==> src/rtl/mcp23017_pkg.sv <==
// Shared constants and types for the MCP23017 (BANK=0) I2C target model.
package mcp23017_pkg;

  localparam int unsigned REG_W   = 8;
  localparam int unsigned ADDR_W  = 7;
  localparam int unsigned BCNT_W  = 3;

  localparam logic [ADDR_W-1:0] DADDR_DFLT = 7'h20;

  // Register map, shared with the initiator sequencer
  localparam logic [REG_W-1:0] REG_IODIRA = 8'h00;
  localparam logic [REG_W-1:0] REG_IODIRB = 8'h01;
  localparam logic [REG_W-1:0] REG_IPOLA  = 8'h02;
  localparam logic [REG_W-1:0] REG_IPOLB  = 8'h03;
  localparam logic [REG_W-1:0] REG_GPPUA  = 8'h0C;
  localparam logic [REG_W-1:0] REG_GPPUB  = 8'h0D;
  localparam logic [REG_W-1:0] REG_GPIOA  = 8'h12;
  localparam logic [REG_W-1:0] REG_GPIOB  = 8'h13;
  localparam logic [REG_W-1:0] REG_OLATA  = 8'h14;
  localparam logic [REG_W-1:0] REG_OLATB  = 8'h15;
  localparam logic [REG_W-1:0] REG_LAST   = REG_OLATB;

  localparam logic [REG_W-1:0] RST_IODIR  = 8'hFF;
  localparam logic [REG_W-1:0] RST_OTHER  = 8'h00;

  typedef enum logic [3:0] {
    ST_IDLE,
    ST_ADDR,
    ST_ADDR_ACK,
    ST_PTR,
    ST_PTR_ACK,
    ST_WDATA,
    ST_WDATA_ACK,
    ST_RDATA,
    ST_RDATA_ACK
  } state_e;

  typedef struct packed {
    logic [REG_W-1:0] iodir_a;
    logic [REG_W-1:0] iodir_b;
    logic [REG_W-1:0] ipol_a;
    logic [REG_W-1:0] ipol_b;
    logic [REG_W-1:0] gppu_a;
    logic [REG_W-1:0] gppu_b;
    logic [REG_W-1:0] olat_a;
    logic [REG_W-1:0] olat_b;
  } regs_t;

  localparam regs_t REGS_RST = '{
    iodir_a: RST_IODIR, iodir_b: RST_IODIR,
    ipol_a:  RST_OTHER, ipol_b:  RST_OTHER,
    gppu_a:  RST_OTHER, gppu_b:  RST_OTHER,
    olat_a:  RST_OTHER, olat_b:  RST_OTHER
  };

  // Pointer auto-increment: anything at or beyond the last register wraps to 0
  function automatic logic [REG_W-1:0] ptr_next(input logic [REG_W-1:0] p);
    return (p >= REG_LAST) ? RST_OTHER : REG_W'(p + 8'h01);
  endfunction

endpackage

==> src/rtl/i2c_bus_sync.sv <==
// SCL/SDA synchronizers with registered edge, START and STOP pulses.
module i2c_bus_sync (
  input  logic clk_i,
  input  logic rst_ni,
  input  logic scl_i,
  input  logic sda_i,
  output logic sda_lvl_o,
  output logic scl_rise_o,
  output logic scl_fall_o,
  output logic start_o,
  output logic stop_o
);

  // [0],[1] synchronizer stages, [2] previous synchronized sample
  logic [2:0] scl_q, scl_d;
  logic [2:0] sda_q, sda_d;
  logic       sda_lvl_q, sda_lvl_d;
  logic       scl_rise_q, scl_rise_d;
  logic       scl_fall_q, scl_fall_d;
  logic       start_q, start_d;
  logic       stop_q, stop_d;

  always_comb begin
    scl_d      = {scl_q[1:0], scl_i};
    sda_d      = {sda_q[1:0], sda_i};
    sda_lvl_d  = sda_q[1];
    scl_rise_d =  scl_q[1] & ~scl_q[2];
    scl_fall_d = ~scl_q[1] &  scl_q[2];
    start_d    = scl_q[1] & scl_q[2] & ~sda_q[1] &  sda_q[2];
    stop_d     = scl_q[1] & scl_q[2] &  sda_q[1] & ~sda_q[2];
  end

  always_ff @(posedge clk_i or negedge rst_ni) begin
    if (!rst_ni) begin
      scl_q      <= '1;
      sda_q      <= '1;
      sda_lvl_q  <= 1'b1;
      scl_rise_q <= 1'b0;
      scl_fall_q <= 1'b0;
      start_q    <= 1'b0;
      stop_q     <= 1'b0;
    end else begin
      scl_q      <= scl_d;
      sda_q      <= sda_d;
      sda_lvl_q  <= sda_lvl_d;
      scl_rise_q <= scl_rise_d;
      scl_fall_q <= scl_fall_d;
      start_q    <= start_d;
      stop_q     <= stop_d;
    end
  end

  assign sda_lvl_o  = sda_lvl_q;
  assign scl_rise_o = scl_rise_q;
  assign scl_fall_o = scl_fall_q;
  assign start_o    = start_q;
  assign stop_o     = stop_q;

endmodule

==> src/rtl/i2c_mcp23017_tgt.sv <==
// I2C target emulating one MCP23017 port expander (BANK=0 register map).
module i2c_mcp23017_tgt
  import mcp23017_pkg::*;
#(
  parameter logic [ADDR_W-1:0] DADDR = DADDR_DFLT
) (
  input  logic             clk_i,
  input  logic             rst_ni,
  input  logic             scl_i,
  input  logic             sda_i,
  output logic             sda_o,
  output logic             sda_t,
  input  logic [REG_W-1:0] gpa_i,
  input  logic [REG_W-1:0] gpb_i,
  output logic [REG_W-1:0] olat_a_o,
  output logic [REG_W-1:0] olat_b_o,
  output logic [REG_W-1:0] iodir_a_o,
  output logic [REG_W-1:0] iodir_b_o,
  output logic [REG_W-1:0] gppu_a_o,
  output logic [REG_W-1:0] gppu_b_o,
  output logic             busy_o
);

  logic sda_lvl, scl_rise, scl_fall, start_det, stop_det;

  i2c_bus_sync u_sync (
    .clk_i      (clk_i),
    .rst_ni     (rst_ni),
    .scl_i      (scl_i),
    .sda_i      (sda_i),
    .sda_lvl_o  (sda_lvl),
    .scl_rise_o (scl_rise),
    .scl_fall_o (scl_fall),
    .start_o    (start_det),
    .stop_o     (stop_det)
  );

  state_e              state_q, state_d;
  logic [BCNT_W-1:0]   bit_cnt_q, bit_cnt_d;
  logic [REG_W-1:0]    shift_q, shift_d;
  logic [REG_W-1:0]    ptr_q, ptr_d;
  regs_t               regs_q, regs_d;
  logic [2*REG_W-1:0]  gp_q, gp_d;
  logic                sda_t_q, sda_t_d;
  logic                busy_q, busy_d;
  logic                rw_q, rw_d;
  logic                ack_on_q, ack_on_d;

  logic [REG_W-1:0]    byte_in;
  logic                last_bit;
  logic [REG_W-1:0]    rd_val;
  logic [REG_W-1:0]    gpa_s, gpb_s;

  assign byte_in  = {shift_q[REG_W-2:0], sda_lvl};
  assign last_bit = (bit_cnt_q == BCNT_W'(7));
  assign gpa_s    = gp_q[REG_W-1:0];
  assign gpb_s    = gp_q[2*REG_W-1:REG_W];
  assign gp_d     = {gpb_i, gpa_i};

  // Read mux; GPIO merges polarity-adjusted pins (inputs) with the latch (outputs)
  always_comb begin
    rd_val = RST_OTHER;
    case (ptr_q)
      REG_IODIRA: rd_val = regs_q.iodir_a;
      REG_IODIRB: rd_val = regs_q.iodir_b;
      REG_IPOLA:  rd_val = regs_q.ipol_a;
      REG_IPOLB:  rd_val = regs_q.ipol_b;
      REG_GPPUA:  rd_val = regs_q.gppu_a;
      REG_GPPUB:  rd_val = regs_q.gppu_b;
      REG_GPIOA:  rd_val = (regs_q.iodir_a & (gpa_s ^ regs_q.ipol_a))
                         | (~regs_q.iodir_a & regs_q.olat_a);
      REG_GPIOB:  rd_val = (regs_q.iodir_b & (gpb_s ^ regs_q.ipol_b))
                         | (~regs_q.iodir_b & regs_q.olat_b);
      REG_OLATA:  rd_val = regs_q.olat_a;
      REG_OLATB:  rd_val = regs_q.olat_b;
      default:    rd_val = RST_OTHER;
    endcase
  end

  always_comb begin
    state_d   = state_q;
    bit_cnt_d = bit_cnt_q;
    shift_d   = shift_q;
    ptr_d     = ptr_q;
    regs_d    = regs_q;
    sda_t_d   = sda_t_q;
    busy_d    = busy_q;
    rw_d      = rw_q;
    ack_on_d  = ack_on_q;

    if (stop_det) begin
      state_d = ST_IDLE;
      sda_t_d = 1'b1;
      busy_d  = 1'b0;
    end else if (start_det) begin
      state_d   = ST_ADDR;
      bit_cnt_d = '0;
      sda_t_d   = 1'b1;
    end else begin
      unique case (state_q)
        ST_IDLE: ;

        ST_ADDR: if (scl_rise) begin
          shift_d   = byte_in;
          bit_cnt_d = BCNT_W'(bit_cnt_q + 3'd1);
          if (last_bit) begin
            if (byte_in[7:1] == DADDR && byte_in[7:1] != 7'h00) begin
              state_d  = ST_ADDR_ACK;
              rw_d     = byte_in[0];
              busy_d   = 1'b1;
              ack_on_d = 1'b0;
            end else begin
              state_d = ST_IDLE;
              busy_d  = 1'b0;
            end
          end
        end

        // First fall drives ACK, second fall hands the bus to the data phase
        ST_ADDR_ACK: if (scl_fall) begin
          if (!ack_on_q) begin
            sda_t_d  = 1'b0;
            ack_on_d = 1'b1;
          end else if (rw_q) begin
            state_d   = ST_RDATA;
            shift_d   = rd_val;
            sda_t_d   = rd_val[7];
            ptr_d     = ptr_next(ptr_q);
            bit_cnt_d = '0;
          end else begin
            state_d   = ST_PTR;
            sda_t_d   = 1'b1;
            bit_cnt_d = '0;
          end
        end

        ST_PTR: if (scl_rise) begin
          shift_d   = byte_in;
          bit_cnt_d = BCNT_W'(bit_cnt_q + 3'd1);
          if (last_bit) begin
            ptr_d    = byte_in;
            state_d  = ST_PTR_ACK;
            ack_on_d = 1'b0;
          end
        end

        ST_PTR_ACK, ST_WDATA_ACK: if (scl_fall) begin
          if (!ack_on_q) begin
            sda_t_d  = 1'b0;
            ack_on_d = 1'b1;
          end else begin
            state_d   = ST_WDATA;
            sda_t_d   = 1'b1;
            bit_cnt_d = '0;
          end
        end

        ST_WDATA: if (scl_rise) begin
          shift_d   = byte_in;
          bit_cnt_d = BCNT_W'(bit_cnt_q + 3'd1);
          if (last_bit) begin
            case (ptr_q)
              REG_IODIRA:            regs_d.iodir_a = byte_in;
              REG_IODIRB:            regs_d.iodir_b = byte_in;
              REG_IPOLA:             regs_d.ipol_a  = byte_in;
              REG_IPOLB:             regs_d.ipol_b  = byte_in;
              REG_GPPUA:             regs_d.gppu_a  = byte_in;
              REG_GPPUB:             regs_d.gppu_b  = byte_in;
              REG_GPIOA, REG_OLATA:  regs_d.olat_a  = byte_in;
              REG_GPIOB, REG_OLATB:  regs_d.olat_b  = byte_in;
              default: ;
            endcase
            ptr_d    = ptr_next(ptr_q);
            state_d  = ST_WDATA_ACK;
            ack_on_d = 1'b0;
          end
        end

        ST_RDATA: begin
          if (scl_rise) begin
            bit_cnt_d = BCNT_W'(bit_cnt_q + 3'd1);
            if (last_bit) begin
              state_d  = ST_RDATA_ACK;
              ack_on_d = 1'b0;
            end
          end else if (scl_fall) begin
            shift_d = {shift_q[REG_W-2:0], 1'b0};
            sda_t_d = shift_q[REG_W-2];
          end
        end

        // Release for the initiator's ACK bit; NACK ends the read
        ST_RDATA_ACK: begin
          if (scl_fall) begin
            if (!ack_on_q) begin
              sda_t_d  = 1'b1;
              ack_on_d = 1'b1;
            end else begin
              state_d   = ST_RDATA;
              shift_d   = rd_val;
              sda_t_d   = rd_val[7];
              ptr_d     = ptr_next(ptr_q);
              bit_cnt_d = '0;
            end
          end else if (scl_rise && ack_on_q && sda_lvl) begin
            state_d = ST_IDLE;
            busy_d  = 1'b0;
          end
        end

        default: state_d = ST_IDLE;
      endcase
    end
  end

  always_ff @(posedge clk_i or negedge rst_ni) begin
    if (!rst_ni) begin
      state_q   <= ST_IDLE;
      bit_cnt_q <= '0;
      shift_q   <= '0;
      ptr_q     <= RST_OTHER;
      regs_q    <= REGS_RST;
      gp_q      <= '0;
      sda_t_q   <= 1'b1;
      busy_q    <= 1'b0;
      rw_q      <= 1'b0;
      ack_on_q  <= 1'b0;
    end else begin
      state_q   <= state_d;
      bit_cnt_q <= bit_cnt_d;
      shift_q   <= shift_d;
      ptr_q     <= ptr_d;
      regs_q    <= regs_d;
      gp_q      <= gp_d;
      sda_t_q   <= sda_t_d;
      busy_q    <= busy_d;
      rw_q      <= rw_d;
      ack_on_q  <= ack_on_d;
    end
  end

  assign sda_o     = 1'b0;
  assign sda_t     = sda_t_q;
  assign busy_o    = busy_q;
  assign olat_a_o  = regs_q.olat_a;
  assign olat_b_o  = regs_q.olat_b;
  assign iodir_a_o = regs_q.iodir_a;
  assign iodir_b_o = regs_q.iodir_b;
  assign gppu_a_o  = regs_q.gppu_a;
  assign gppu_b_o  = regs_q.gppu_b;

endmodule
==> config.mk <==
export PLATFORM = ihp-sg13g2
export DESIGN_NAME = i2c_mcp23017_tgt
export DESIGN_NICKNAME = d
export VERILOG_FILES = /design/src/rtl/mcp23017_pkg.sv /design/src/rtl/i2c_bus_sync.sv /design/src/rtl/i2c_mcp23017_tgt.sv
export SDC_FILE = /design/constraint.sdc
export NUM_CORES = 1
export LEC_CHECK = 0
export ABC_AREA = 0
export BUFFER_PORTS_ARGS = -buffer_cell sg13g2_buf_1
export CAP_MARGIN = 20
export CORE_MARGIN = 20
export CORE_UTILIZATION = 46
export DETAILED_ROUTE_END_ITERATION = 16
export PLACE_DENSITY = 0.72
export SYNTH_ARGS = -nofsm -noshare
export SYNTH_HDL_FRONTEND = slang
export SYNTH_SLANG_ARGS = --single-unit
==> constraint.sdc <==
create_clock -name clk_i -period 1.3 [get_ports clk_i]
set_input_delay 0.195 -clock clk_i [delete_from_list [all_inputs] [get_ports clk_i]]
set_output_delay 0.195 -clock clk_i [all_outputs]
set_load 0.01 [all_outputs]
==> ihp-sg13g2_excerpts/config.mk <==
# Excerpt of ihp-sg13g2/config.mk
# The design's config.mk overrides what is set with ?=.
export DONT_USE_CELLS += \
sg13g2_lgcp_1 \
sg13g2_sighold \
sg13g2_slgcp_1 \
sg13g2_dfrbp_2
export IO_PLACER_V ?= Metal2
export IO_PLACER_H ?= Metal3
export CORE_MARGIN ?= 17.5
export PLACE_DENSITY ?= 0.65
export MIN_ROUTING_LAYER    ?= Metal2
export MAX_ROUTING_LAYER    ?= Metal5
==> ihp-sg13g2_excerpts/tech.lef <==
# Excerpt of ihp-sg13g2/lef/sg13g2_tech.lef
LAYER Metal1
  TYPE ROUTING ;
  DIRECTION HORIZONTAL ;
  PITCH 0.42 ;
  WIDTH 0.16 ;
END Metal1
LAYER Metal2
  TYPE ROUTING ;
  DIRECTION VERTICAL ;
  PITCH 0.48 ;
  WIDTH 0.20 ;
END Metal2
LAYER Metal3
  TYPE ROUTING ;
  DIRECTION HORIZONTAL ;
  PITCH 0.42 ;
  WIDTH 0.20 ;
END Metal3
LAYER Metal4
  TYPE ROUTING ;
  DIRECTION VERTICAL ;
  PITCH 0.48 ;
  WIDTH 0.20 ;
END Metal4
LAYER Metal5
  TYPE ROUTING ;
  DIRECTION HORIZONTAL ;
  PITCH 0.42 ;
  WIDTH 0.20 ;
END Metal5
# Excerpt of ihp-sg13g2/lef/sg13g2_stdcell.lef
SITE CoreSite
  CLASS CORE ;
  SIZE 0.48 BY 3.78 ;
END CoreSite
==> ihp-sg13g2_excerpts/setRC.tcl <==
# Excerpt of ihp-sg13g2/setRC.tcl
# kohm/um and pF/um, for estimates until the routed wires are extracted.
set_layer_rc -layer Metal2 -resistance 2.53519E-03 -capacitance 1.69121E-04
set_layer_rc -layer Metal3 -resistance 1.54329E-03 -capacitance 1.82832E-04
set_layer_rc -layer Metal4 -resistance 6.31424E-04 -capacitance 1.66454E-04
set_layer_rc -layer Metal5 -resistance 6.84051E-04 -capacitance 8.57431E-05
set_wire_rc -signal -resistance 2.07259E-03 -capacitance 1.73072E-04
set_wire_rc -clock -resistance 2.48603E-03 -capacitance 1.44812E-04
==> ihp-sg13g2_excerpts/cells.lib <==
/* An excerpt, not the whole library; the values are those that the flow read. It holds, for a
   selection of cell families, the type with the most total area after synthesis of the first run.
   Some cells of the worst setup path after synthesis of the first run are included. Delay tables
   are given for some arcs of that path. Everything else is left out. */
/* ihp-sg13g2/lib/sg13g2_stdcell_typ_1p20V_25C.lib */
library (sg13g2_stdcell_typ_1p20V_25C) {
  delay_model : table_lookup;
  capacitive_load_unit (1,pf);
  leakage_power_unit : "1pW";
  time_unit : "1ns";
  voltage_unit : "1V";
  nom_temperature : 25;
  nom_voltage : 1.2;
  operating_conditions (sg13g2_stdcell_typ_1p20V_25C) {
    process : 1;
    temperature : 25;
    voltage : 1.2;
  }
  lu_table_template (TIMING_DELAY_7x7ds1) {
    variable_1 : input_net_transition;
    variable_2 : total_output_net_capacitance;
  }
  cell (sg13g2_and2_1) {
    area : 9.072;
    pin (X) {
      direction : "output";
      function : "(A*B)";
      timing () {
        related_pin : "B";
        timing_sense : positive_unate;
        timing_type : combinational;
        cell_rise (TIMING_DELAY_7x7ds1) {
          index_1 ("0.0186, 0.0966, 0.174, 0.3294, 0.6408, 1.263, 2.5074");
          index_2 ("0.001, 0.0234, 0.039, 0.0648, 0.108, 0.18, 0.3");
          values ( \
            "0.0708644, 0.139707, 0.183297, 0.254913, 0.374553, 0.573992, 0.906072", \
            "0.101782, 0.171414, 0.21506, 0.286705, 0.406499, 0.60576, 0.938076", \
            "0.12286, 0.19369, 0.237393, 0.309169, 0.428788, 0.628273, 0.960245", \
            "0.153264, 0.226618, 0.270243, 0.341977, 0.461873, 0.661303, 0.993491", \
            "0.194895, 0.275986, 0.319144, 0.390797, 0.510158, 0.709518, 1.04161", \
            "0.249501, 0.343695, 0.388548, 0.460117, 0.57928, 0.778562, 1.11102", \
            "0.321032, 0.436225, 0.485923, 0.559083, 0.679413, 0.879465, 1.2122" \
          );
        }
      }
    }
    pin (A) {
      direction : "input";
      capacitance : 0.00254256;
      rise_capacitance : 0.00254437;
      fall_capacitance : 0.00254074;
    }
    pin (B) {
      direction : "input";
      capacitance : 0.00253612;
      rise_capacitance : 0.0025895;
      fall_capacitance : 0.00248274;
    }
  }
  cell (sg13g2_dfrbpq_1) {
    area : 48.9888;
    cell_leakage_power : 510.516;
    pin (Q) {
      direction : "output";
      function : "IQ";
    }
    pin (CLK) {
      direction : "input";
      capacitance : 0.00276968;
      rise_capacitance : 0.00296935;
      fall_capacitance : 0.00253673;
    }
    pin (D) {
      direction : "input";
      capacitance : 0.00141962;
      rise_capacitance : 0.00140953;
      fall_capacitance : 0.00142972;
    }
    pin (RESET_B) {
      direction : "input";
      capacitance : 0.00508666;
      rise_capacitance : 0.00509659;
      fall_capacitance : 0.00507838;
    }
    ff (IQ,IQN) {
      clear : "RESET_B'";
      clocked_on : "CLK";
      next_state : "D";
    }
  }
  cell (sg13g2_mux2_1) {
    area : 18.144;
    cell_leakage_power : 246.339;
    pin (X) {
      direction : "output";
      function : "(!S*A0)+(S*A1)";
    }
    pin (A0) {
      direction : "input";
      capacitance : 0.00278055;
      rise_capacitance : 0.00282301;
      fall_capacitance : 0.00273808;
    }
    pin (A1) {
      direction : "input";
      capacitance : 0.00288461;
      rise_capacitance : 0.0029269;
      fall_capacitance : 0.00284232;
    }
    pin (S) {
      direction : "input";
      capacitance : 0.00505031;
      rise_capacitance : 0.00509659;
      fall_capacitance : 0.00500403;
    }
  }
  cell (sg13g2_o21ai_1) {
    area : 9.072;
    cell_leakage_power : 126.64;
    pin (Y) {
      direction : "output";
      function : "!((A1+A2)*B1)";
    }
    pin (A1) {
      direction : "input";
      capacitance : 0.00337155;
      rise_capacitance : 0.00346418;
      fall_capacitance : 0.00327892;
    }
    pin (A2) {
      direction : "input";
      capacitance : 0.0033406;
      rise_capacitance : 0.00352754;
      fall_capacitance : 0.00315366;
    }
    pin (B1) {
      direction : "input";
      capacitance : 0.00320963;
      rise_capacitance : 0.00329962;
      fall_capacitance : 0.00311964;
    }
  }
  cell (sg13g2_or4_1) {
    area : 14.5152;
    pin (X) {
      direction : "output";
      function : "(A+B+C+D)";
      timing () {
        related_pin : "A";
        timing_sense : positive_unate;
        timing_type : combinational;
        cell_fall (TIMING_DELAY_7x7ds1) {
          index_1 ("0.0186, 0.0966, 0.174, 0.3294, 0.6408, 1.263, 2.5074");
          index_2 ("0.001, 0.0234, 0.039, 0.0648, 0.108, 0.18, 0.3");
          values ( \
            "0.186325, 0.273292, 0.314355, 0.376627, 0.47518, 0.635858, 0.90263", \
            "0.21251, 0.299456, 0.341238, 0.403, 0.501472, 0.662333, 0.928837", \
            "0.231399, 0.318971, 0.360401, 0.422785, 0.520952, 0.681753, 0.948369", \
            "0.259576, 0.349301, 0.391453, 0.454151, 0.552887, 0.713769, 0.980452", \
            "0.297874, 0.392412, 0.436033, 0.500334, 0.599201, 0.760749, 1.0277", \
            "0.342544, 0.448359, 0.494647, 0.560988, 0.661532, 0.823234, 1.09098", \
            "0.390952, 0.517973, 0.570618, 0.642783, 0.748923, 0.912335, 1.18113" \
          );
        }
      }
    }
    pin (A) {
      direction : "input";
      capacitance : 0.00258785;
      rise_capacitance : 0.00260102;
      fall_capacitance : 0.00257468;
    }
    pin (B) {
      direction : "input";
      capacitance : 0.00249715;
      rise_capacitance : 0.00253225;
      fall_capacitance : 0.00246206;
    }
    pin (C) {
      direction : "input";
      capacitance : 0.00246439;
      rise_capacitance : 0.00251537;
      fall_capacitance : 0.00241342;
    }
    pin (D) {
      direction : "input";
      capacitance : 0.00238229;
      rise_capacitance : 0.00248657;
      fall_capacitance : 0.00227801;
    }
  }
}
The excerpt's cells in the synthesized netlist of the first run:

Cells by type
* dfrbpq_1: number 116, total area 5682.7 um^2
* mux2_1: number 55, total area 997.9 um^2
* o21ai_1: number 82, total area 743.9 um^2
* and2_1: number 14, total area 127.0 um^2
* or4_1: number 1, total area 14.5 um^2
* types not in the excerpt (31): number 418, total area 3861.9 um^2
* all cells: number 686, total area 11427.9 um^2

Slew, load and delay along the worst setup path after synthesis of the first run:

OpenSTA, ideal clock, no wires.

* path type: register -> register
* clock arrival at the launching flip-flop: 0.0000 ns

Arc by arc
* dfrbpq_1: arc CLK to Q, edge in and out rise to rise, slew at the input 0.0000 ns, fanout 1, load capacitance 0.0087 pF, arc delay 0.1698 ns, arrival at the output 0.1698 ns
* buf_8: arc A to X, edge in and out rise to rise, slew at the input 0.0467 ns, fanout 7, load capacitance 0.0212 pF, arc delay 0.0775 ns, arrival at the output 0.2472 ns
* nand4_1: arc C to Y, edge in and out rise to fall, slew at the input 0.0254 ns, fanout 1, load capacitance 0.0036 pF, arc delay 0.1017 ns, arrival at the output 0.3489 ns
* buf_4: arc A to X, edge in and out fall to fall, slew at the input 0.0844 ns, fanout 9, load capacitance 0.0260 pF, arc delay 0.1116 ns, arrival at the output 0.4605 ns
* or4_1: arc A to X, edge in and out fall to fall, slew at the input 0.0365 ns, fanout 3, load capacitance 0.0147 pF, arc delay 0.2456 ns, arrival at the output 0.7061 ns
* nor3_2: arc A to Y, edge in and out fall to rise, slew at the input 0.0795 ns, fanout 2, load capacitance 0.0057 pF, arc delay 0.1105 ns, arrival at the output 0.8167 ns
* and2_1: arc B to X, edge in and out rise to rise, slew at the input 0.0803 ns, fanout 1, load capacitance 0.0087 pF, arc delay 0.1192 ns, arrival at the output 0.9359 ns
* buf_8: arc A to X, edge in and out rise to rise, slew at the input 0.0498 ns, fanout 8, load capacitance 0.0408 pF, arc delay 0.0867 ns, arrival at the output 1.0226 ns
* mux2_1: arc S to X, edge in and out rise to fall, slew at the input 0.0349 ns, fanout 1, load capacitance 0.0014 pF, arc delay 0.1468 ns, arrival at the output 1.1694 ns

* arrival time: 1.1694 ns
* data required time: 1.1776 ns
* slack: 0.0082 ns

==> results of run 1 <==
==> layer usage <==
layer	vias up	routed length (um)
Metal1	2858	-
Metal2	2753	13560
Metal3	364	12110
Metal4	8	2108
Metal5	-	59
==> what timing repair did <==
action	in CTS	in global routing
gates cloned	0	0
endpoints found under the setup margin	62	82
gates resized for setup	15	77
pin swaps	7	25
setup buffers	10	38
hold buffers	18	0
hold endpoints to repair	18	0
==> per-stage QoR <==
step | worst slack (ns) | total power, mW | instances
global route | -0.1262 | 16.31 | 914
detailed placement | -0.07142 | 9.588 | 789
finish | -0.03685 | 15.72 | 914
floorplan | 0.008241 | 8.258 | 686
global placement | -0.02651 | 9.473 | 789
CTS | -0.01808 | 14.98 | 878
==> critical path: stages (launching register included) <==
cell      delay (ns)
dfrbpq_2        0.18
nand4_1         0.16
or4_1           0.28
nor3_2          0.14
and2_2          0.17
buf_8           0.11
mux2_1          0.16
==> layout make-up <==
| class | instances | area [um^2] |
|---|---|---|
| Fill cell | 1130 | 8885 |
| Sequential cell | 116 | 5699 |
| Multi-Input combinational cell | 432 | 4857 |
| Timing Repair Buffer | 266 | 2578 |
| Clock buffer | 49 | 1504 |
| Inverter | 38 | 208.7 |
| Clock inverter | 12 | 65.32 |
| Tie cell | 1 | 7.258 |
==> cells by family (layout without fill, tap and decap cells) <==
group,after synthesis,after routing,share of synthesized area
AOI/OAI and AO/OA,140,140,0.1206
xor gates and xnor gates,17,17,0.02159
buffers and inverters,137,365,0.09590
DFF,116,116,0.4973
muxes,57,57,0.09399
other,1,1,0.0006351
and+or+nand+nor,218,218,0.1700
==> power groups by stage <==
stage | clock network, mW | registers, mW | logic [mW]
detailed placement | 0 | 5.82 | 3.77
global route | 5.36 | 5.88 | 5.07
floorplan | 0 | 5.64 | 2.62
CTS | 5.13 | 5.80 | 4.05
global placement | 0 | 5.81 | 3.66
finish | 5.13 | 5.84 | 4.75
==> path summary, 6_finish.rpt <==
check | startpoint | to | slack [ns] | cells after the start
min reg2reg | u_sync.scl_q[0]$_DFF_PN1_ | u_sync.scl_q[1]$_DFF_PN1_ | 0.19 | 0
max reg2reg | u_sync.scl_rise_o$_DFF_PN0_ | olat_a_o[7]$_DFFE_PN0P_ | -0.04 | 6
min in group clk_i | u_sync.scl_q[0]$_DFF_PN1_ | u_sync.scl_q[1]$_DFF_PN1_ | 0.19 | 0
max in group asynchronous | rst_ni | iodir_b_o[2]$_DFFE_PN1P_ | 0.71 | 4
min | rst_ni | u_sync.stop_o$_DFF_PN0_ | 0.18 | 1
max | u_sync.scl_rise_o$_DFF_PN0_ | olat_a_o[7]$_DFFE_PN0P_ | -0.04 | 6
==> placed cells by master (no fill, tap or decap), types with 3 or more instances in the layout <==
cell           netlist  layout
buf_1               65     194
dfrbpq_1           116     107
o21ai_1             82      82
mux2_1              55      55
nand2_1             61      53
buf_8                3      53
inv_1               38      49
a22oi_1             26      26
nand2b_1            24      23
nand3_1             23      23
buf_2               19      22
a21oi_1             20      18
dlygate4sd3_1        0      18
buf_16               0      17
nor2_1              23      16
xnor2_1             14      14
nor2b_1             16      12
and2_1              14      12
buf_4               12      11
nor3_2               4      10
nand4_1              9       9
a221oi_1             9       9
nand2_2              1       9
dfrbpq_2             0       9
nor2_2               1       8
nor4_2               0       7
nor3_1              13       7
nor2b_2              2       6
nor4_1              11       4
or2_1                6       4
or3_1                4       3
a21oi_2              1       3
xor2_1               3       3
==> sequential cells by signal, summed over array words and instances, names as in the netlist, 2 cells and up <==
| register | cells |
|---|---|
| ptr_q | 8 |
| iodir_a_o | 8 |
| regs_q | 16 |
| gppu_b_o | 8 |
| olat_b_o | 8 |
| shift_q | 7 |
| gp_q | 16 |
| state_q | 4 |
| olat_a_o | 8 |
| bit_cnt_q | 3 |
| iodir_b_o | 8 |
| u_sync.sda_q | 2 |
| gppu_a_o | 8 |
| u_sync.scl_q | 3 |
==> metrics.csv, run 1 <==
metric;value;unit
Final Max Slew Viols;0;
Netlist cell types;36;
Tightest Hold Check Type;in2async;
Core ar.;23800;um^2
GRT overflow;0;
Post-synth top cells;116 x dfrbpq_1, 82 x o21ai_1, 65 x buf_1;
final instance area;14920;um^2
Clk network pwr share;0.326;
cell taking the most area after synthesis;dfrbpq_1;
WS Path Type;reg2reg;
sequential share of the synthesized area;0.4973;
Final Core Density;0.6268;
Top FF cell, synth;dfrbpq_1;
sw frac;0.2842;
status;complete, but fails checks;
Final WS setup;-0.03685;ns
pwr dens;1053;nW/um^2
unrepaired setup endpoints after global routing;true;
# setup viols final;20;
Metal4 Usage GRT;0.001252;
Hold Slack;0.1784;ns
drt first pass iters;5;
Final #Nets;924;
sequential share of power;0.372;
WP data required;1.55;ns
GRT Total Usage;0.09080;
CP startpoint kind;flop;
die area;39060;um^2
worst skew pair latency;0.38;ns
Tmin final;1.337;ns
Initial Utilization;0.4801;
DRT iter0 DRCs;511;
gpl congestion;0.5348;
Synth area leaders;dfrbpq_1 50%, mux2_1 8.7%, o21ai_1 6.5%;
dpl cell area;12240;um^2
DP HPWL;19.52;mm
synth warn;1;
most frequent cell after synthesis;dfrbpq_1;
total vias in the final route;5983;
drt via density;6.546;
Well-Tap Cells;0;
Tcrit/Tclk final;1.028;
root buf cell;buf_8;
CP Capture Type;flop;
most used routing layer;Metal2;
leakage power figure;685.2;nW
Sw Pwr;4.466;mW
CTS tree;built;
Area Overhead vs Synth;30.54;%
FF+latch count, synth;116;
TNS Setup;-0.4103;ns
internal power;11.25;mW
worst rel slew slack;0.8811;
crit path DAT;1.59;ns
layout cell share with drive strength beyond 1;0.1772;
first-pass GRT wire length;40.49;mm
Rows;40;
final hold violation count;0;
clock-pin transition on the worst setup and hold timing paths;0.02;ns
final wirelength;27.83;mm
Post-DRT Antenna Nets;0;
WL/cell;30.45;um
PortBufs;69;
Post-route DRC;0;
number of diodes;0;
Die Ht;197.6;um
Mapped Cells;686;
initial antenna violation count;0;
largest net degree at the start of global routing;17;
I/O pins;71;
Clock Sinks;116;
CTS Buf Count;49;
H-tree lvl count;5;
Mapped Area;11430;um^2
Comb power frac;0.302;
CP max FO;6;
Synth Net Count;706;
GR Layer Usage Metal2;0.2288;
Worst Skew;0.02215;ns
Max-Cap Viols;0;
max-fanout violation count;1;
Max Freq;748.0;MHz
post-synthesis average cell area;16.66;um^2
CTS Buffer Depth;3;
Synth top area share;0.4973;
peak supply drop;0.02142;V
failing checks;max-fanout violations, negative setup slack;
Metal3 GRT Util;0.1429;
worst slew pin tran;0.2980;ns
Die Wd;197.6;um
vias in the first global route;5658;
Note: power is estimated with default switching activity, not from simulation.
==> inputs of run 2 (changes only) <==
--- a/config.mk
+++ b/config.mk
@@ -9,9 +9,9 @@
 export BUFFER_PORTS_ARGS = -buffer_cell sg13g2_buf_1
 export CAP_MARGIN = 20
 export CORE_MARGIN = 20
-export CORE_UTILIZATION = 46
+export CORE_UTILIZATION = 53
 export DETAILED_ROUTE_END_ITERATION = 16
-export PLACE_DENSITY = 0.72
+export PLACE_DENSITY = 0.81
 export SYNTH_ARGS = -nofsm -noshare
 export SYNTH_HDL_FRONTEND = slang
 export SYNTH_SLANG_ARGS = --single-unit
==> metrics.csv, run 2 (synthesized netlist as in run 1, its figures left out) <==
metric;value;unit;change
drt first pass iters;5;;unchanged
worst slew pin tran;0.3127;ns;+0.01469 ns
slowest CP cell;dfrbpq_1;;
CP startpoint kind;flop;;
number of diodes;0;;unchanged
Well-Tap Cells;0;;unchanged
Max Freq;769.7;MHz;+2.9%
Final Non-Filler Cells;882;;-3.5%
CTS Buffer Depth;3;;unchanged
pwr dens;1071;nW/um^2;+1.6%
max incr delay on CP;0.18;ns;-0.10 ns
DRT iter0 DRCs;531;;+3.9%
worst slack at placement;-0.04528;ns;+0.02614 ns
Post-route DRC;0;;unchanged
Metal4 wire length;2.968;mm;+41%
Reg-to-Reg End;ptr_q[1]$_DFFE_PN0P_;;
drt via density;6.795;;+3.8%
failing checks;max-fanout violations;;
Clock Sinks;116;;unchanged
Final #Nets;892;;-3.5%
PortBufs;69;;unchanged
I/O pins;71;;unchanged
Metal2 WL;12.93;mm;-4.6%
Tcrit/Tclk final;0.9994;;-0.02895
worst r2r src;bit_cnt_q[2]$_DFFE_PN0P_;;
Rows;38;;-5.0%
GRT overflow;0;;unchanged
Post-DRT Antenna Nets;0;;unchanged
vias in the first global route;5544;;-2.0%
clock-pin transition on the worst setup and hold timing paths;0.02;ns;about the same
cell mode on critical path;buf_2;;
WL/cell;30.85;um;+1.3%
Die Ht;186.8;um;-5.5%
Initial Utilization;0.5435;;+0.06338
CTS Buf Count;49;;unchanged
WS Path Type;reg2reg;;
CP max FO;6;;unchanged
status;complete, but fails checks;;
first-pass GRT wire length;39.61;mm;-2.2%
Tightest Hold Check Type;in2async;;
crit path DAT;1.54;ns;-0.05 ns
final instance area;14500;um^2;-2.8%
H-tree lvl count;5;;unchanged
# setup viols final;0;;-100%
Final Max Slew Viols;0;;unchanged
Max-Cap Viols;0;;unchanged
Metal3 wire len;11.26;mm;-7.0%
root buf cell;buf_8;;
Tmin final;1.299;ns;-0.03764 ns
worst skew pair latency;0.37;ns;about the same
CTS tree;built;;
Final WS setup;0.0007900;ns;+0.03764 ns
CP cell instances;nand4_1 -> buf_2 -> nor4_2 -> a221oi_1 -> buf_2 -> or2_2 -> a21oi_1 -> o21ai_1;;
DP HPWL;18.62;mm;-4.6%
total vias in the final route;5993;;+0.17%
unrepaired setup endpoints after global routing;true;;
worst rel slew slack;0.8753;;-0.005860
commonest non-fill, non-tap cells in the layout;159 x buf_1, 108 x dfrbpq_1, 82 x o21ai_1;;
Inst Count DP;773;;-2.0%
final wirelength;27.21;mm;-2.2%
final hold violation count;0;;unchanged
WP data required;1.54;ns;about the same
Area Overhead vs Synth;26.88;%;
leakage power figure;545.2;nW;-20%
max-fanout violation count;1;;unchanged
CP Capture Type;flop;;
initial antenna violation count;0;;unchanged
R2R setup slack;0.0008;ns;+0.04 ns
layout cell share with drive strength beyond 1;0.1655;;-0.01171
peak supply drop;0.02709;V;+26%
dpl cell area;12140;um^2;-0.83%
power after layout;15.53;mW;-1.2%
largest net degree at the start of global routing;17;;unchanged
Worst R2R Path Depth;8;;+2
GRT Total Usage;0.1012;;+0.01040
gpl congestion;0.5211;;-2.6%
Core ar.;21030;um^2;-12%
die area;34910;um^2;-11%
top flop regs;gp_q: 16 flops, regs_q: 16 flops;;
commonest non-fill, non-tap cell in the layout;buf_1;;
Worst Skew;0.01486;ns;-0.007291 ns
Die Wd;186.8;um;-5.5%
[run 2: cell types whose count changed in the layout (fill, tap and decap cells not counted), sizes merged]
cell and delta:
buf -32
[run 2: area by class of cell]
cell class | instances | area [um^2]
clock inverters | 12 | 65.32
clock buffers | 49 | 1504
inverters | 38 | 210.5
tie cells | 1 | 7.258
fillers | 869 | 6528
flip-flops and latches | 116 | 5697
multi-input cells | 432 | 4770
repair buffers | 234 | 2246
[run 2: power by group]
group	total, mW	internal (mW)	switching, mW
registers	5.84	5.48	0.360
clock network	5.14	3.67	1.47
logic	4.55	1.99	2.56
[run 2: how the worst max path moves through the flow]
| stage | from | end | slack (ns) | cells past startpoint |
|---|---|---|---|---|
| after CTS | bit_cnt_q[1]$_DFFE_PN0P_ | regs_q[35]$_DFFE_PN0P_ | -0.03 | 5 |
| after global routing | ptr_q[4]$_DFFE_PN0P_ | iodir_b_o[5]$_DFFE_PN1P_ | -0.09 | 7 |
| final | bit_cnt_q[2]$_DFFE_PN0P_ | ptr_q[1]$_DFFE_PN0P_ | 0.0008 | 8 |
| after detailed placement | bit_cnt_q[2]$_DFFE_PN0P_ | gppu_a_o[0]$_DFFE_PN0P_ | -0.05 | 6 |
| after floorplan | u_sync.scl_rise_o$_DFF_PN0_ | olat_a_o[0]$_DFFE_PN0P_ | 0.008 | 8 |
| after global placement | ptr_q[0]$_DFFE_PN0P_ | gppu_b_o[4]$_DFFE_PN0P_ | -0.005 | 6 |
[run 2: metrics by stage]
| step | utilization | TNS [ns] | hold WS [ns] |
|---|---|---|---|
| final | 0.6896 | 0 | 0.1440 |
| after global routing | 0.6896 | -2.070 | 0.1329 |
| after CTS | 0.6711 | -0.2757 | 0.1359 |
| after detailed placement | 0.5771 | -0.7178 | 0.1842 |
| after global placement | 0.5771 | -0.01488 | 0.1843 |
| after floorplan | - | 0 | 0.1836 |
[run 2: timing repair]
| action | CTS | global route |
|---|---|---|
| setup endpoints to repair | 67 | 82 |
| hold buffers | 18 | 0 |
| gates resized for setup | 10 | 49 |
| endpoints found under the hold margin | 18 | 0 |
| gates cloned | 0 | 0 |
| pin swaps | 7 | 22 |
| setup buffers | 8 | 22 |
[run 2: critical path, delay by kind of cell, from the launching register on]
family / cells / cell delay [ns]
simple gates: 3 / 0.46
compound gates: 3 / 0.25
buf+inv: 2 / 0.26
flops: 1 / 0.18
[run 2: per-layer routing]
metal	global-route usage	share of wire
Metal2	0.2563	0.48
Metal3	0.1561	0.41
Metal4	0.003770	0.11
Metal5	0	0.0017
==> inputs of run 3 (changes only) <==
--- a/config.mk
+++ b/config.mk
@@ -12,6 +12,7 @@
 export CORE_UTILIZATION = 53
 export DETAILED_ROUTE_END_ITERATION = 16
 export PLACE_DENSITY = 0.81
+export REMOVE_ABC_BUFFERS = 1
 export SYNTH_ARGS = -nofsm -noshare
 export SYNTH_HDL_FRONTEND = slang
 export SYNTH_SLANG_ARGS = --single-unit
==> metrics.csv, run 3 (synthesized netlist as in run 1, its figures left out) <==
metric;value;unit;change
clock-pin transition on the worst setup and hold timing paths;0.03;ns;about the same
Core ar.;21030;um^2;unchanged
status;complete, but fails checks;;
Worst Skew;0.006319;ns;-0.008539 ns
crit path DAT;1.62;ns;+0.08 ns
PortBufs;69;;unchanged
Max Freq;726.1;MHz;-5.7%
final hold violation count;0;;unchanged
CP startpoint kind;flop;;
failing checks;max-fanout violations, negative setup slack;;
Final WS setup;-0.07727;ns;-0.07806 ns
H-tree lvl count;5;;unchanged
first-pass GRT wire length;42.18;mm;+6.5%
drt via density;7.028;;+3.4%
worst slack at placement;-0.02491;ns;+0.02037 ns
worst skew pair latency;0.37;ns;about the same
initial antenna violation count;0;;unchanged
WS Path Type;reg2reg;;
drt first pass iters;5;;unchanged
I/O pins;71;;unchanged
Metal3 wire len;12.14;mm;+7.8%
leakage power figure;541.9;nW;-0.61%
Initial Utilization;0.5435;;unchanged
WP data required;1.54;ns;about the same
Die Wd;186.8;um;unchanged
DRT iter0 DRCs;547;;+3.0%
register area;5699;um^2;about the same
max layer used;Metal5;;
total vias in the final route;6234;;+4.0%
Max-Cap Viols;0;;unchanged
Metal4 wire length;3.298;mm;+11%
CP max FO;6;;unchanged
die area;34910;um^2;unchanged
Rows;38;;unchanged
footprint of the multi-input gates;4795;um^2;+0.53%
Final Core Density;0.6964;;+0.006816
commonest non-fill, non-tap cell in the layout;buf_1;;
TNS Setup;-1.289;ns;-1.289 ns
Post-DRT Antenna Nets;0;;unchanged
vias in the first global route;5847;;+5.5%
CTS tree;built;;
commonest non-fill, non-tap cells in the layout;160 x buf_1, 107 x dfrbpq_1, 82 x o21ai_1;;
# fillers;847;;-2.5%
Well-Tap Cells;0;;unchanged
layout cell share with drive strength beyond 1;0.1770;;+0.01147
Tcrit/Tclk final;1.059;;+0.06004
final wirelength;29.51;mm;+8.5%
Die Ht;186.8;um;unchanged
peak supply drop;0.02497;V;-7.8%
Area Overhead vs Synth;28.13;%;
unrepaired setup endpoints after global routing;true;;
root buf cell;buf_8;;
Final #Nets;897;;+0.56%
CTS Buf Count;49;;unchanged
gpl congestion;0.5661;;+8.6%
max-fanout violation count;1;;unchanged
worst rel slew slack;0.8632;;-0.01210
# setup viols final;40;;+40
GRT Total Usage;0.1076;;+0.006366
Final Max Slew Viols;0;;unchanged
Hold Slack;0.1957;ns;+0.05168 ns
Post-route DRC;0;;unchanged
Metal2 WL;14.04;mm;+8.6%
WL/cell;33.27;um;+7.9%
Tmin final;1.377;ns;+0.07806 ns
DP HPWL;18.83;mm;+1.1%
worst slew pin tran;0.3431;ns;+0.03034 ns
number of diodes;0;;unchanged
CP Capture Type;flop;;
CTS Buffer Depth;3;;unchanged
pwr dens;1075;nW/um^2;+0.41%
Tightest Hold Check Type;reg2reg;;
Clock Sinks;116;;unchanged
largest net degree at the start of global routing;17;;unchanged
top flop regs;gp_q: 16 flops, regs_q: 16 flops;;
GRT overflow;0;;unchanged
==> run 3: area by class of cell <==
cell class	instances	area share
Sequential cell	116	0.3892
Multi-Input combinational cell	432	0.3275
Timing Repair Buffer	239	0.1614
Clock buffer	49	0.1027
Inverter	38	0.01425
Clock inverter	12	0.004460
Tie cell	1	0.0004956
==> run 3: power by group <==
part | internal (mW) | switching (mW)
sequential | 5.48 | 0.372
combinational | 1.97 | 2.73
clock | 3.67 | 1.52
total | 11.1 | 4.63
==> run 3: critical path, stage by stage (launching register included) <==
cell and delay (ns):
dfrbpq_2 0.19, nor3_2 0.12, buf_1 0.15, nand2_1 0.16, nor3_2 0.19, and2_2 0.17, buf_8 0.09, mux2_1 0.17
==> run 3: final timing paths <==
check | from | endpoint | slack (ns) | cells after the start
min | u_sync.scl_q[0]$_DFF_PN1_ | u_sync.scl_q[1]$_DFF_PN1_ | 0.20 | 0
min reg2reg | u_sync.scl_q[0]$_DFF_PN1_ | u_sync.scl_q[1]$_DFF_PN1_ | 0.20 | 0
max in group asynchronous | rst_ni | olat_a_o[1]$_DFFE_PN0P_ | 0.61 | 3
min in group asynchronous | rst_ni | state_q[1]$_DFFE_PN0P_ | 0.40 | 2
max reg2reg | ptr_q[7]$_DFFE_PN0P_ | olat_a_o[4]$_DFFE_PN0P_ | -0.08 | 7
max | ptr_q[7]$_DFFE_PN0P_ | olat_a_o[4]$_DFFE_PN0P_ | -0.08 | 7
==> run 3: per-stage QoR <==
step / instances / total power [mW] / cell area, um^2
3_3_place_gp: 791 / 9.533 / 12240
5_1_grt: 887 / 16.17 / 14640
3_5_place_dp: 791 / 9.649 / 12240
2_1_floorplan: 587 / 7.925 / 10540
4_1_cts: 873 / 14.99 / 14250
6_report: 887 / 15.74 / 14640
==> run 3: what timing repair did <==
| action | CTS | global route |
|---|---|---|
| gates cloned | 0 | 0 |
| hold buffers | 18 | 0 |
| hold endpoints to repair | 18 | 0 |
| gates resized for setup | 21 | 58 |
| endpoints found under the setup margin | 53 | 81 |
| setup buffers | 3 | 14 |
| pin swaps | 4 | 16 |
==> run 3: layer usage <==
layer   vias up  track usage
Metal5        -            0
Metal4       12      0.01053
Metal3      515       0.1583
Metal2     2904       0.2757
Metal1     2803            -
